### config.mk
export PLATFORM = ihp-sg13g2
export DESIGN_NAME = pipe_stage_skid_flat
export DESIGN_NICKNAME = d
export VERILOG_FILES = /design/src/rtl/pipe_stage_skid_if.sv /design/src/rtl/pipe_stage_skid.sv /design/src/flat_wrapper.sv
export SDC_FILE = /design/constraint.sdc
export NUM_CORES = 1
export LEC_CHECK = 0
export BUFFER_PORTS_ARGS = -buffer_cell sg13g2_buf_2
export CAP_MARGIN = 0
export CORE_ASPECT_RATIO = 1.4
export CORE_MARGIN = 35
export CORE_UTILIZATION = 42
export DETAILED_ROUTE_END_ITERATION = 10
export GPL_TIMING_DRIVEN = 0
export HOLD_SLACK_MARGIN = 0.05
export PLACE_DENSITY = 0.8
export SYNTH_ARGS = -nofsm -noshare
export SYNTH_HDL_FRONTEND = slang
export SYNTH_SLANG_ARGS = --single-unit
### constraint.sdc
create_clock -name clk -period 1.2 [get_ports clk]
set_input_delay 0.12 -clock clk [delete_from_list [all_inputs] [get_ports clk]]
set_output_delay 0.12 -clock clk [all_outputs]
set_load 0.05 [all_outputs]
### src/rtl/pipe_stage_skid_if.sv
// pipe_stage_skid_if
// Bundles the upstream and downstream handshake signals of one pipeline
// stage register.
//   flush     : hazard-unit kill of everything held in the stage
//   in_valid  : upstream beat present
//   in_ready  : stage accepts a beat this cycle
//   in_ctrl   : upstream control bundle
//   in_data   : upstream data bundle
//   out_valid : output beat present
//   out_ready : downstream accepts the output beat this cycle
//   out_ctrl  : control bundle, zero whenever out_valid is low
//   out_data  : data bundle, holds its last value when out_valid is low
//   occ       : number of entries held in the stage
// Modport slave is the stage's view; modport master is the view of the
// logic around it (upstream, downstream and hazard control).
interface pipe_stage_skid_if #(
  parameter int CTRL_W = 12,
  parameter int DATA_W = 176
);
  logic              flush;
  logic              in_valid;
  logic              in_ready;
  logic [CTRL_W-1:0] in_ctrl;
  logic [DATA_W-1:0] in_data;
  logic              out_valid;
  logic              out_ready;
  logic [CTRL_W-1:0] out_ctrl;
  logic [DATA_W-1:0] out_data;
  logic [1:0]        occ;

  modport slave (
    input  flush, in_valid, in_ctrl, in_data, out_ready,
    output in_ready, out_valid, out_ctrl, out_data, occ
  );

  modport master (
    output flush, in_valid, in_ctrl, in_data, out_ready,
    input  in_ready, out_valid, out_ctrl, out_data, occ
  );
endinterface

### src/rtl/pipe_stage_skid.sv
// pipe_stage_skid
// Reusable pipeline stage register placed between two core stages. Carries
// a control bundle (zeroed in bubbles) and a data bundle (only cleared by
// reset) across a valid/ready handshake, with a synchronous flush that
// turns the stage into a bubble.
//   SKID = 0 : one register, in_ready depends combinationally on out_ready.
//   SKID = 1 : main + skid register, in_ready depends on state only, so
//              no out_ready -> in_ready timing path exists.
// Ports:
//   clk  : clock, all updates on the rising edge
//   rst  : synchronous active-high reset
//   bus  : stage handshake bundle (see pipe_stage_skid_if), slave view
module pipe_stage_skid #(
  parameter int CTRL_W = 12,
  parameter int DATA_W = 176,
  parameter int SKID   = 0
) (
  input logic                 clk,
  input logic                 rst,
  pipe_stage_skid_if.slave    bus
);

  // The encoding doubles as the occupancy count.
  typedef enum logic [1:0] {
    EMPTY = 2'd0,
    ONE   = 2'd1,
    TWO   = 2'd2
  } state_t;

  state_t            state;
  state_t            state_next;
  logic [CTRL_W-1:0] main_ctrl;
  logic [DATA_W-1:0] main_data;
  logic [CTRL_W-1:0] skid_ctrl;
  logic [DATA_W-1:0] skid_data;
  logic              accept;
  logic              rel;
  logic              load_main;
  logic              load_skid;
  logic              move_skid;
  logic              valid_int;

  assign valid_int = (state != EMPTY);
  assign accept    = bus.in_valid && bus.in_ready;
  assign rel       = valid_int && bus.out_ready;

  // With a skid register, ready only looks at the state flops so the
  // downstream stall never reaches upstream in the same cycle.
  always_comb begin
    if (SKID != 0) begin
      bus.in_ready = !rst && (state != TWO);
    end else begin
      bus.in_ready = !rst && (!valid_int || bus.out_ready);
    end
  end

  // Next-state and register load controls. Flush overrides every handshake
  // move, which also discards a beat accepted in the flush cycle.
  always_comb begin
    state_next = state;
    load_main  = 1'b0;
    load_skid  = 1'b0;
    move_skid  = 1'b0;
    case (state)
      EMPTY: begin
        if (accept) begin
          state_next = ONE;
          load_main  = 1'b1;
        end
      end
      ONE: begin
        if (accept && rel) begin
          state_next = ONE;
          load_main  = 1'b1;
        end else if (accept && (SKID != 0)) begin
          // Downstream stalled: park the new beat behind the held one.
          state_next = TWO;
          load_skid  = 1'b1;
        end else if (rel) begin
          state_next = EMPTY;
        end
      end
      TWO: begin
        if (rel) begin
          state_next = ONE;
          move_skid  = 1'b1;
        end
      end
      default: begin
        state_next = EMPTY;
      end
    endcase
    if (bus.flush) begin
      state_next = EMPTY;
      load_main  = 1'b0;
      load_skid  = 1'b0;
      move_skid  = 1'b0;
    end
  end

  // State and bundle registers. Data registers keep their contents across
  // a flush; only reset clears them.
  always_ff @(posedge clk) begin
    if (rst) begin
      state     <= EMPTY;
      main_ctrl <= '0;
      main_data <= '0;
      skid_ctrl <= '0;
      skid_data <= '0;
    end else begin
      state <= state_next;
      if (load_main) begin
        main_ctrl <= bus.in_ctrl;
        main_data <= bus.in_data;
      end else if (move_skid) begin
        main_ctrl <= skid_ctrl;
        main_data <= skid_data;
      end
      if (load_skid) begin
        skid_ctrl <= bus.in_ctrl;
        skid_data <= bus.in_data;
      end
    end
  end

  assign bus.out_valid = valid_int;
  assign bus.out_ctrl  = valid_int ? main_ctrl : '0;
  assign bus.out_data  = main_data;
  assign bus.occ       = state;

endmodule

### src/flat_wrapper.sv
// flat-port wrapper written by rule: the top's interface ports become plain ports
module pipe_stage_skid_flat 
#(
  parameter int CTRL_W = 12,
  parameter int DATA_W = 176,
  parameter int SKID   = 0
)
  (clk, rst, bus_flush, bus_in_valid, bus_in_ctrl, bus_in_data, bus_out_ready, bus_in_ready, bus_out_valid, bus_out_ctrl, bus_out_data, bus_occ);
  pipe_stage_skid_if #(.CTRL_W(CTRL_W), .DATA_W(DATA_W)) bus_i ();
  input logic clk;
  input logic rst;
  input wire logic [$bits(bus_i.flush)-1:0] bus_flush;
  input wire logic [$bits(bus_i.in_valid)-1:0] bus_in_valid;
  input wire logic [$bits(bus_i.in_ctrl)-1:0] bus_in_ctrl;
  input wire logic [$bits(bus_i.in_data)-1:0] bus_in_data;
  input wire logic [$bits(bus_i.out_ready)-1:0] bus_out_ready;
  output wire logic [$bits(bus_i.in_ready)-1:0] bus_in_ready;
  output wire logic [$bits(bus_i.out_valid)-1:0] bus_out_valid;
  output wire logic [$bits(bus_i.out_ctrl)-1:0] bus_out_ctrl;
  output wire logic [$bits(bus_i.out_data)-1:0] bus_out_data;
  output wire logic [$bits(bus_i.occ)-1:0] bus_occ;
  assign bus_i.flush = bus_flush;
  assign bus_i.in_valid = bus_in_valid;
  assign bus_i.in_ctrl = bus_in_ctrl;
  assign bus_i.in_data = bus_in_data;
  assign bus_i.out_ready = bus_out_ready;
  assign bus_in_ready = bus_i.in_ready;
  assign bus_out_valid = bus_i.out_valid;
  assign bus_out_ctrl = bus_i.out_ctrl;
  assign bus_out_data = bus_i.out_data;
  assign bus_occ = bus_i.occ;
  pipe_stage_skid #(.CTRL_W(CTRL_W), .DATA_W(DATA_W), .SKID(SKID)) u_core (.clk(clk), .rst(rst), .bus(bus_i));
endmodule
==> impl_metrics.json, run 1 <==
{
  "ys_ff_latch": 189,
  "cap_viol_max_count": 0,
  "slew_headroom_pct": 89.7,
  "dp.cells": 1241,
  "root_buffer": "buf_8",
  "worstSetupStartpointType": "flip-flop",
  "ys_warn_count": 1,
  "fin_crit_sh_pct": 99.3,
  "synth_area_sq_um": 15500,
  "synth-seq-area-share_pct": 59.7,
  "antenna_cells": 0,
  "drive_above_1_share_pct": 32.1,
  "critPathRequiredTime_ns": 1.45,
  "track_usage_pct": 10.2,
  "final_cells": 1498,
  "grt_setup_unrepaired": "yes",
  "ant_nets": 0,
  "setup_viol": 0,
  "synth.avg_cell_area_sq_um": 24.6,
  "tightest_slew_ns": 0.257,
  "max-clock-path-buffers": 3,
  "row_count": 59,
  "dp_hpwl_mm": 38.7,
  "grt_max_degree": 17,
  "violations": "fanout limit",
  "post-route-min-period_ns": 1.19,
  "path_max_fanout": 8,
  "slowest_delay_ns": 0.20,
  "critPathCaptureType": "flip-flop",
  "synth_cell_types": 13,
  "via_per_inst": 5.21,
  "drt_first_pass_iters": 5,
  "cts_tree": "built",
  "place_ws_ns": -0.896,
  "path_clk_slew_ns": 0.03,
  "grt_pass1_vias": 8245,
  "post_drt_wl_per_cell_microns": 37.0,
  "core_area_sq_um": 36200,
  "cts_buffers": 49,
  "yosysTopAreaCellShare_pct": 59.7,
  "hold_violations": 0,
  "wirelength_mm": 55.4,
  "peakVddDrop_v": 0.00795,
  "crit_family": "buffers and inverters",
  "critPathKind": "flip-flop to flip-flop",
  "synthCells": 630,
  "nWellTaps": 0,
  "drc": 0,
  "power.density_nw_per_um2": 674,
  "crit_chain": "nor2b_2, nand3b_1, buf_8, buf_16, buf_16, buf_16, buf_2, mux2_1",
  "port-buffer-count": 382,
  "place_congestion": 0.616,
  "dr_total_vias": 7810,
  "overflow": 0,
  "slew_violations": 0,
  "drt_iter0_drc": 457,
  "start_util_pct": 42.9,
  "worstPathArrival_ns": 1.44,
  "yosys.area.top_type": "dfrbpq_1",
  "drv_fanout": 1,
  "antenna_found_initial": 0,
  "nets": 1690,
  "fillerInstances": 1373,
  "critPathBufInv": 5,
  "status": "complete, but fails checks",
  "worstHoldStart": "rst",
  "ios": 385,
  "synth_area_leaders": "dfrbpq_1 (60%), mux2_1 (22%), nor2b_1 (11%)",
  "area_growth_pct": 66.2,
  "hp-class": "input port to flip-flop",
  "fmax_mhz": 839,
  "dieWidth_microns": 232,
  "fin_worst_skew_ns": 0.0112,
  "die_h_microns": 297,
  "grt_pass1_wl_mm": 75.6,
  "worstReg2RegStart": "u_core.bus.occ[0]",
  "critPathLaunch": "u_core.bus.occ[0]",
  "fin_ws_ns": 0.00826,
  "cp_common_cell": "buf_16",
  "die-area_sq_um": 69100,
  "p_leak_uw": 0.948,
  "htreeDepth": 5,
  "crit_path_top_delay_cell": "dfrbpq_2",
  "clk_latency_ns": 0.38,
  "clkSinkCount": 189
}
[state kept, by name, indices dropped and copies added, names as in the netlist]
name and count:
u_core.bus.occ 1, u_core.main_ctrl 12, u_core.bus.out_data 176
[worst min-delay path, cell delays in order]
cell and delay (ns):
buf_8 0.05, buf_1 0.10, nor2b_1 0.05, mux2_1 0.11
[path summary, 6_finish.rpt]
check	end	slack, ns	depth (start not counted)
hold reg to reg	u_core.bus.out_data[150]	0.38	2
setup reg to reg	u_core.bus.out_data[34]	0.008	8
setup / recovery	u_core.bus.out_data[34]	0.008	8
hold / removal	u_core.bus.out_data[170]	0.10	4
[Yosys cell counts, drive strengths merged]
cell type	count
and2	12
buf	45
dfrbpq	189
mux2	188
nand3b	1
nor2	3
nor2b	190
tiehi	1
tielo	1
[per-stage QoR]
| step | cell area, sq um | hold slack [ns] | TNS (ns) | total power, uW | utilization, % |
|---|---|---|---|---|---|
| 3_5_place_dp | 20600 | 0.314 | -80.58 | 10900 | 57.0 |
| 5_1_grt | 25800 | 0.0803 | -0.118 | 17800 | 71.2 |
| 6_report | 25800 | 0.101 | 0 | 17400 | 71.2 |
| 4_1_cts | 25500 | 0.0529 | 0 | 17300 | 70.4 |
| 2_1_floorplan | 16900 | 0.235 | 0 | 10300 | - |
| 3_3_place_gp | 20300 | 0.312 | 0 | 10900 | 56.2 |
[logic make-up after synthesis]
family | Yosys count | synth area share [%]
flip-flops | 189 | 59.7
multiplexers | 188 | 22.0
other | 2 | 0.0936
buffers and inverters | 45 | 6.13
AND/OR/NAND/NOR | 206 | 12.1
[metal layers]
layer | routed length [microns] | global-route usage [%]
Metal2 | 28800 | 24.8
Metal3 | 24800 | 16.3
Metal4 | 1710 | 0.282
Metal5 | 126 | 0.0497
[cell type report]
class	count	area (sq um)	area share (%)
flip-flops and latches	189	9260	35.9
plain buffers	45	953	3.70
repair buffers	628	7370	28.6
multi-input cells	394	5290	20.5
clock inverters	3	16.3	0.0634
tie cells	190	1380	5.35
clock buffers	49	1500	5.84
[cell usage in the layout, fill, tap and decap left out]
cell / instances
nor2b_1: 189
dfrbpq_2: 1
nand3b_1: 1
tielo: 1
buf_16: 33
inv_1: 3
buf_2: 385
buf_8: 51
nor2b_2: 1
mux2_1: 188
buf_4: 9
dlygate4sd3_1: 191
buf_1: 53
nor2_1: 2
and2_1: 12
tiehi: 189
nor2_2: 1
dfrbpq_1: 188
[what timing repair did]
action	in CTS	in global routing
gates resized for setup	38	23
setup buffers	3	10
endpoints found under the setup margin	178	117
endpoints found under the hold margin	189	2
pin swaps	0	0
hold buffers	190	1
[power by group]
| group | total, uW | internal, uW | switching, uW |
|---|---|---|---|
| Sequential | 9070 | 8950 | 117 |
| Clock | 5960 | 3960 | 2000 |
| Combinational | 2330 | 1160 | 1180 |
| Total | 17400 | 14100 | 3290 |
(Power assumes the default switching activity.)
==> inputs of run 2 (changes only) <==
--- a/config.mk
+++ b/config.mk
@@ -5,6 +5,7 @@
 export SDC_FILE = /design/constraint.sdc
 export NUM_CORES = 1
 export LEC_CHECK = 0
+export ABC_AREA = 1
 export BUFFER_PORTS_ARGS = -buffer_cell sg13g2_buf_2
 export CAP_MARGIN = 0
 export CORE_ASPECT_RATIO = 1.4
@@ -13,7 +14,7 @@
 export DETAILED_ROUTE_END_ITERATION = 10
 export GPL_TIMING_DRIVEN = 0
 export HOLD_SLACK_MARGIN = 0.05
-export PLACE_DENSITY = 0.8
+export PLACE_DENSITY = 0.76
 export SYNTH_ARGS = -nofsm -noshare
 export SYNTH_HDL_FRONTEND = slang
 export SYNTH_SLANG_ARGS = --single-unit
==> run 2 against run 1 <==
  * The flow finishes with violations (fanout limit, setup timing)
  * Global-route usage grew 0.42 points
  * Design area grew 26%
  * Largest cell class is now non-clock buffers
  * Power grew 4.2%
  * Critical path depth grew 1
  * Fmax shrank 3.6%
  * Sequential share of layout area shrank 7.4 points
  * Combinational power grew 28%
  * Hold slack lost 0.0096 ns
  * Count of clock-buffer cells in the layout grew 1
  * Routed wire length grew 31%
==> impl_metrics.json, run 2 <==
{
  "status": "complete, but fails checks",
  "violations": "fanout limit, setup timing",
  "layout_common_cells": "buf_2 (416), inv_1 (392), nand2_2 (250), dlygate4sd3_1 (191), tiehi (189)",
  "ys_warn_count": 1,
  "synth.most_common_cell": "inv_1",
  "gr-usage-metal2_pct": 27.1,
  "route.metal4.wl_mm": 5.81,
  "whs_path_depth": 4,
  "port-buffer-count": 382,
  "grt_use_metal3_pct": 15.4,
  "post-route-min-period_ns": 1.24,
  "grt_setup_unrepaired": "yes",
  "clk_latency_ns": 0.38,
  "fillerInstances": 2161,
  "path_max_fanout": 8,
  "critPathCaptureType": "flip-flop",
  "synth_area_sq_um": 20700,
  "nWellTaps": 0,
  "final_common_cell": "buf_2",
  "metal4_usage_pct": 0.976,
  "fin_crit_sh_pct": 103,
  "fin_ws_ns": -0.0367,
  "crit_path_top_delay_cell": "dlygate4sd3_1",
  "slew_headroom_pct": 88.4,
  "critPathRequiredTime_ns": 1.45,
  "tightest_slew_ns": 0.291,
  "hold_end": "u_core.bus.out_data[14]",
  "row_count": 68,
  "root_buffer": "buf_8",
  "drt-metal2-wl_mm": 36.6,
  "wl_metal3_mm": 30.0,
  "hold_violations": 0,
  "drt_first_pass_iters": 5,
  "ant_nets": 0,
  "die-area_sq_um": 85700,
  "synth-seq-area-share_pct": 44.7,
  "drc": 0,
  "cap_viol_max_count": 0,
  "slew_violations": 0,
  "synth_area_leaders": "dfrbpq_1 (45%), nand2_2 (11%), inv_1 (10%)",
  "wirelength_mm": 72.5,
  "busiest_layer": "Metal2",
  "r2r_end": "u_core.bus.out_data[138]",
  "cts_tree": "built",
  "synth.avg_cell_area_sq_um": 14.2,
  "fin_worst_skew_ns": 0.00551,
  "track_usage_pct": 10.6,
  "peakVddDrop_v": 0.0106,
  "nets": 2595,
  "r2r_slack_ns": -0.04,
  "drv_fanout": 1,
  "start_util_pct": 43.0,
  "dr_total_vias": 13000,
  "antenna_found_initial": 0,
  "slowest_delay_ns": 0.39,
  "grt_pass1_wl_mm": 100,
  "grt_max_degree": 17,
  "max-clock-path-buffers": 3,
  "p_leak_uw": 1.32,
  "worstSetupStartpointType": "input port",
  "post_drt_wl_per_cell_microns": 30.2,
  "htreeDepth": 5,
  "drt_iter0_drc": 1075,
  "yosys.area.top_type": "dfrbpq_1",
  "ys_ff_latch": 189,
  "crit_chain": "buf_2, inv_4, dlygate4sd3_1, buf_1, buf_1, buf_1, buf_1, nand2_2, nor2b_1",
  "overflow": 0,
  "hold_slack_ns": 0.0917,
  "cp_common_cell": "buf_1",
  "grt_pass1_vias": 12300,
  "hp-class": "input port to flip-flop",
  "antenna_cells": 0,
  "die_h_microns": 333,
  "path_clk_slew_ns": 0.03,
  "worstReg2RegStart": "u_core.bus.occ[0]",
  "core_area_sq_um": 48100,
  "synth_ff_type": "dfrbpq_1",
  "place_ws_ns": -1.12,
  "synthCells": 1459,
  "clkSinkCount": 189,
  "worstPathArrival_ns": 1.49,
  "reg2reg_depth": 12,
  "via_per_inst": 5.39,
  "place_congestion": 0.603,
  "cts_buffers": 49,
  "yosysTopAreaCellShare_pct": 44.7,
  "drive_above_1_share_pct": 37.6,
  "dp_hpwl_mm": 50.7,
  "area_growth_pct": 56.7,
  "setup_viol": 43,
  "worstHoldStart": "bus_in_valid",
  "fmax_mhz": 809,
  "largest_register_ffs": 176,
  "power.density_nw_per_um2": 557,
  "critPathKind": "input port to flip-flop",
  "ios": 385,
  "dieWidth_microns": 258,
  "synth_cell_types": 18,
  "synth_commonest_cells": "inv_1 (389), nand2_2 (200), dfrbpq_1 (189), nand2_1 (189), nand4_1 (188)"
}
## run 2: final cells by class
class / count / area (sq um) / share of cell area (%)
Clock buffer: 50 / 1510 / 4.66
Clock inverter: 3 / 16.3 / 0.0503
Multi-Input combinational cell: 770 / 7910 / 24.4
Sequential cell: 189 / 9260 / 28.5
Inverter: 390 / 2130 / 6.56
Tie cell: 190 / 1380 / 4.25
Timing Repair Buffer: 707 / 8630 / 26.6
Buffer: 105 / 1610 / 4.98
## run 2: per-layer routing
layer / part of all wire [%] / vias up
Metal5: 0.20 / -
Metal4: 8.0 / 21
Metal3: 41 / 766
Metal2: 50 / 5966
Metal1: - / 6214
## run 2: cell families after synthesis
family / count (synthesis) / share of synthesized area [%]
AO/OA/AOI/OAI: 2 / 0.0877
buffers and inverters: 498 / 18.0
flip-flops: 189 / 44.7
other: 2 / 0.0701
AND/OR/NAND/NOR: 768 / 37.2
## run 2: timing repair
item                       in CTS  in global routing
setup buffers                  13                 21
hold buffers                  191                  0
gates resized for setup        91                105
setup endpoints to repair     197                168
hold endpoints to repair      188                  0
pin swaps                       2                  0
## run 2: worst max path at each step
stage,from,to,cells after the start
finish,rst,u_core.bus.out_data[150],9
global route,u_core.bus.occ[0],u_core.bus.out_data[93],11
CTS,u_core.bus.occ[0],u_core.bus.out_data[59],11
detailed placement,u_core.bus.occ[0],u_core.bus.out_data[66],13
global placement,u_core.bus.occ[0],u_core.bus.out_data[112],7
floorplan,u_core.bus.occ[0],u_core.bus.out_data[32],10
## run 2: report_power, final
group          switching [uW]  internal (uW)  total, uW
Sequential                106           8920       9020
Combinational            1660           1330       2990
Clock                    2090           3980       6070
## run 2: worst max-delay path, delay by kind of cell
family        cells  cell delay (ns)
simple gates      2             0.15
buf+inv           7             1.22
## run 2: through the flow
stage	instance area (sq um)	setup TNS [ns]	utilization [%]	std cells	power (uW)
5_1_grt	32400	-13.07	67.4	2404	18600
4_1_cts	31600	-1.17	65.7	2388	17900
2_1_floorplan	22100	0	-	1647	10600
6_report	32400	-0.763	67.4	2404	18100
3_3_place_gp	25500	-2.84	53.1	2029	11300
3_5_place_dp	26300	-114.36	54.6	2133	11400
==> inputs of run 3 (changes only) <==
--- a/config.mk
+++ b/config.mk
@@ -18,3 +18,4 @@
 export SYNTH_ARGS = -nofsm -noshare
 export SYNTH_HDL_FRONTEND = slang
 export SYNTH_SLANG_ARGS = --single-unit
+export TNS_END_PERCENT = 50
==> run 3 against run 2 <==
  * The run still ends with fanout limit, setup timing unresolved
  * Utilization decreased by 0.23 points
  * Non-clock buffer count is 1 lower
  * Via count increased by 0.15%
  * Combinational power barely moved
  * Critical path depth grew 2
  * Flip-flop and latch count unchanged
  * Critical path type is now flip-flop to flip-flop
  * Largest cell class unchanged
  * Largest power group unchanged
==> impl_metrics.json, run 3 (synthesis results as in run 2) <==
{
  "p_seq_share_pct": 49.9,
  "worstReg2RegStart": "u_core.bus.occ[0]",
  "internal_power_uw": 14200,
  "track_usage_pct": 10.5,
  "fillerInstances": 2167,
  "drt_first_pass_iters": 5,
  "row_count": 68,
  "hold_end": "u_core.bus.out_data[14]",
  "p_leak_uw": 1.32,
  "clk_latency_ns": 0.38,
  "max-clock-path-buffers": 3,
  "cts_tree": "built",
  "cap_viol_max_count": 0,
  "share_comb_of_total_power_pct": 16.5,
  "r2r_slack_ns": -0.04,
  "cts_buffers": 49,
  "drive_above_1_share_pct": 37.5,
  "core_area_sq_um": 48100,
  "critPathRequiredTime_ns": 1.43,
  "hp-class": "input port to flip-flop",
  "die-area_sq_um": 85700,
  "r2r_end": "u_core.bus.out_data[19]",
  "status": "complete, but fails checks",
  "htreeDepth": 5,
  "post_drt_wl_per_cell_microns": 30.4,
  "fin_area_sq_um": 32300,
  "dieWidth_microns": 258,
  "hold_violations": 0,
  "antenna_found_initial": 0,
  "critPathKind": "flip-flop to flip-flop",
  "area_growth_pct": 56.2,
  "die_h_microns": 333,
  "reg2reg_depth": 11,
  "worstHoldStart": "bus_in_valid",
  "worstPathArrival_ns": 1.47,
  "antenna_cells": 0,
  "start_util_pct": 43.0,
  "peakVddDrop_v": 0.0120,
  "hold_slack_ns": 0.0876,
  "largest_register_ffs": 176,
  "ant_nets": 0,
  "setup_viol": 20,
  "switching_power_uw": 3890,
  "clkSinkCount": 189,
  "pwr-share-clk_pct": 33.7,
  "worstSetupStartpointType": "flip-flop",
  "wirelength_mm": 73.1,
  "power.density_nw_per_um2": 560,
  "drc": 0,
  "drv_fanout": 1,
  "post-route-min-period_ns": 1.24,
  "fin_worst_skew_ns": 0.0103,
  "drt_iter0_drc": 1094,
  "tightest_slew_ns": 0.287,
  "root_buffer": "buf_8",
  "fmax_mhz": 807,
  "overflow": 0,
  "path_clk_slew_ns": 0.03,
  "via_per_inst": 5.40,
  "slew_violations": 0,
  "violations": "fanout limit, setup timing",
  "ios": 385,
  "final_common_cell": "buf_2",
  "place_ws_ns": -1.12,
  "dp_hpwl_mm": 50.7,
  "dr_total_vias": 13000,
  "grt_pass1_vias": 12400,
  "grt_max_degree": 17,
  "slew_headroom_pct": 88.5,
  "critPathCaptureType": "flip-flop",
  "nWellTaps": 0,
  "layout_common_cells": "buf_2 (421), inv_1 (388), nand2_2 (240), dlygate4sd3_1 (191), tiehi (189)",
  "place_area_sq_um": 26300,
  "grt_pass1_wl_mm": 100,
  "grt_setup_unrepaired": "yes",
  "nets": 2594,
  "whs_path_depth": 4,
  "place_congestion": 0.603,
  "path_max_fanout": 8,
  "fin_ws_ns": -0.0388,
  "fin_crit_sh_pct": 103,
  "p_sw_share_pct": 21.5,
  "port-buffer-count": 382
}
[run 3: cell types whose count changed in the layout (fill, tap and decap cells not counted), sizes merged]
| cell | delta |
|---|---|
| buf | -1 |
[run 3: final cells by class]
class / instances / area, sq um / area share [%]
Buffer: 106 / 1640 / 5.07
Clock buffer: 50 / 1510 / 4.67
Clock inverter: 3 / 16.3 / 0.0505
Inverter: 390 / 2140 / 6.60
Multi-Input combinational cell: 770 / 7860 / 24.3
Sequential cell: 189 / 9260 / 28.6
Tie cell: 190 / 1380 / 4.26
Timing Repair Buffer: 705 / 8530 / 26.4
[run 3: what timing repair did]
item,CTS,global route
resized for setup,94,94
hold endpoints to repair,188,0
pin swaps,2,0
endpoints found under the setup margin,197,171
hold buffers,191,0
setup buffers,13,15
[run 3: power by group through the flow]
stage                     Clock, uW  Sequential (uW)  Combinational, uW
final                          6100             9030               2980
after global routing           6400             9040               3160
after CTS                      6110             9010               2790
after detailed placement          0             9090               2300
after global placement            0             9080               2190
after floorplan                   0             9550               1030
[run 3: worst max-delay path by stage]
stage	startpoint	to	slack (ns)	cells past startpoint
floorplan	u_core.bus.occ[0]	u_core.bus.out_data[32]	0.1	10
CTS	u_core.bus.occ[0]	u_core.bus.out_data[59]	-0.04	11
global placement	u_core.bus.occ[0]	u_core.bus.out_data[112]	-0.22	7
finish	u_core.bus.occ[0]	u_core.bus.out_data[19]	-0.04	11
global route	u_core.bus.occ[0]	u_core.bus.out_data[93]	-0.11	11
detailed placement	u_core.bus.occ[0]	u_core.bus.out_data[66]	-1.12	13
[run 3: through the flow]
| step | instances | power, uW | TNS (ns) | util [%] |
|---|---|---|---|---|
| after detailed placement | 2133 | 11400 | -114.36 | 54.6 |
| after global placement | 2029 | 11300 | -2.84 | 53.1 |
| after floorplan | 1647 | 10600 | 0 | - |
| final | 2403 | 18100 | -0.240 | 67.2 |
| after global routing | 2403 | 18600 | -8.51 | 67.2 |
| after CTS | 2388 | 17900 | -1.17 | 65.8 |
[run 3: metal layers]
layer | vias to the layer above | wire length, microns | track usage [%]
Metal1 | 6205 | - | -
Metal2 | 5999 | 36700 | 26.8
Metal3 | 775 | 30100 | 15.5
Metal4 | 8 | 6230 | 0.996
Metal5 | - | 66 | 0
[run 3: critical path: stages (launching register included)]
cell	delay, ns
dfrbpq_2	0.20
nand2_2	0.07
buf_16	0.09
nand3_1	0.10
buf_8	0.12
buf_1	0.08
buf_8	0.08
buf_4	0.08
buf_8	0.08
nand2_2	0.04
nand2_2	0.04
nor2b_1	0.11
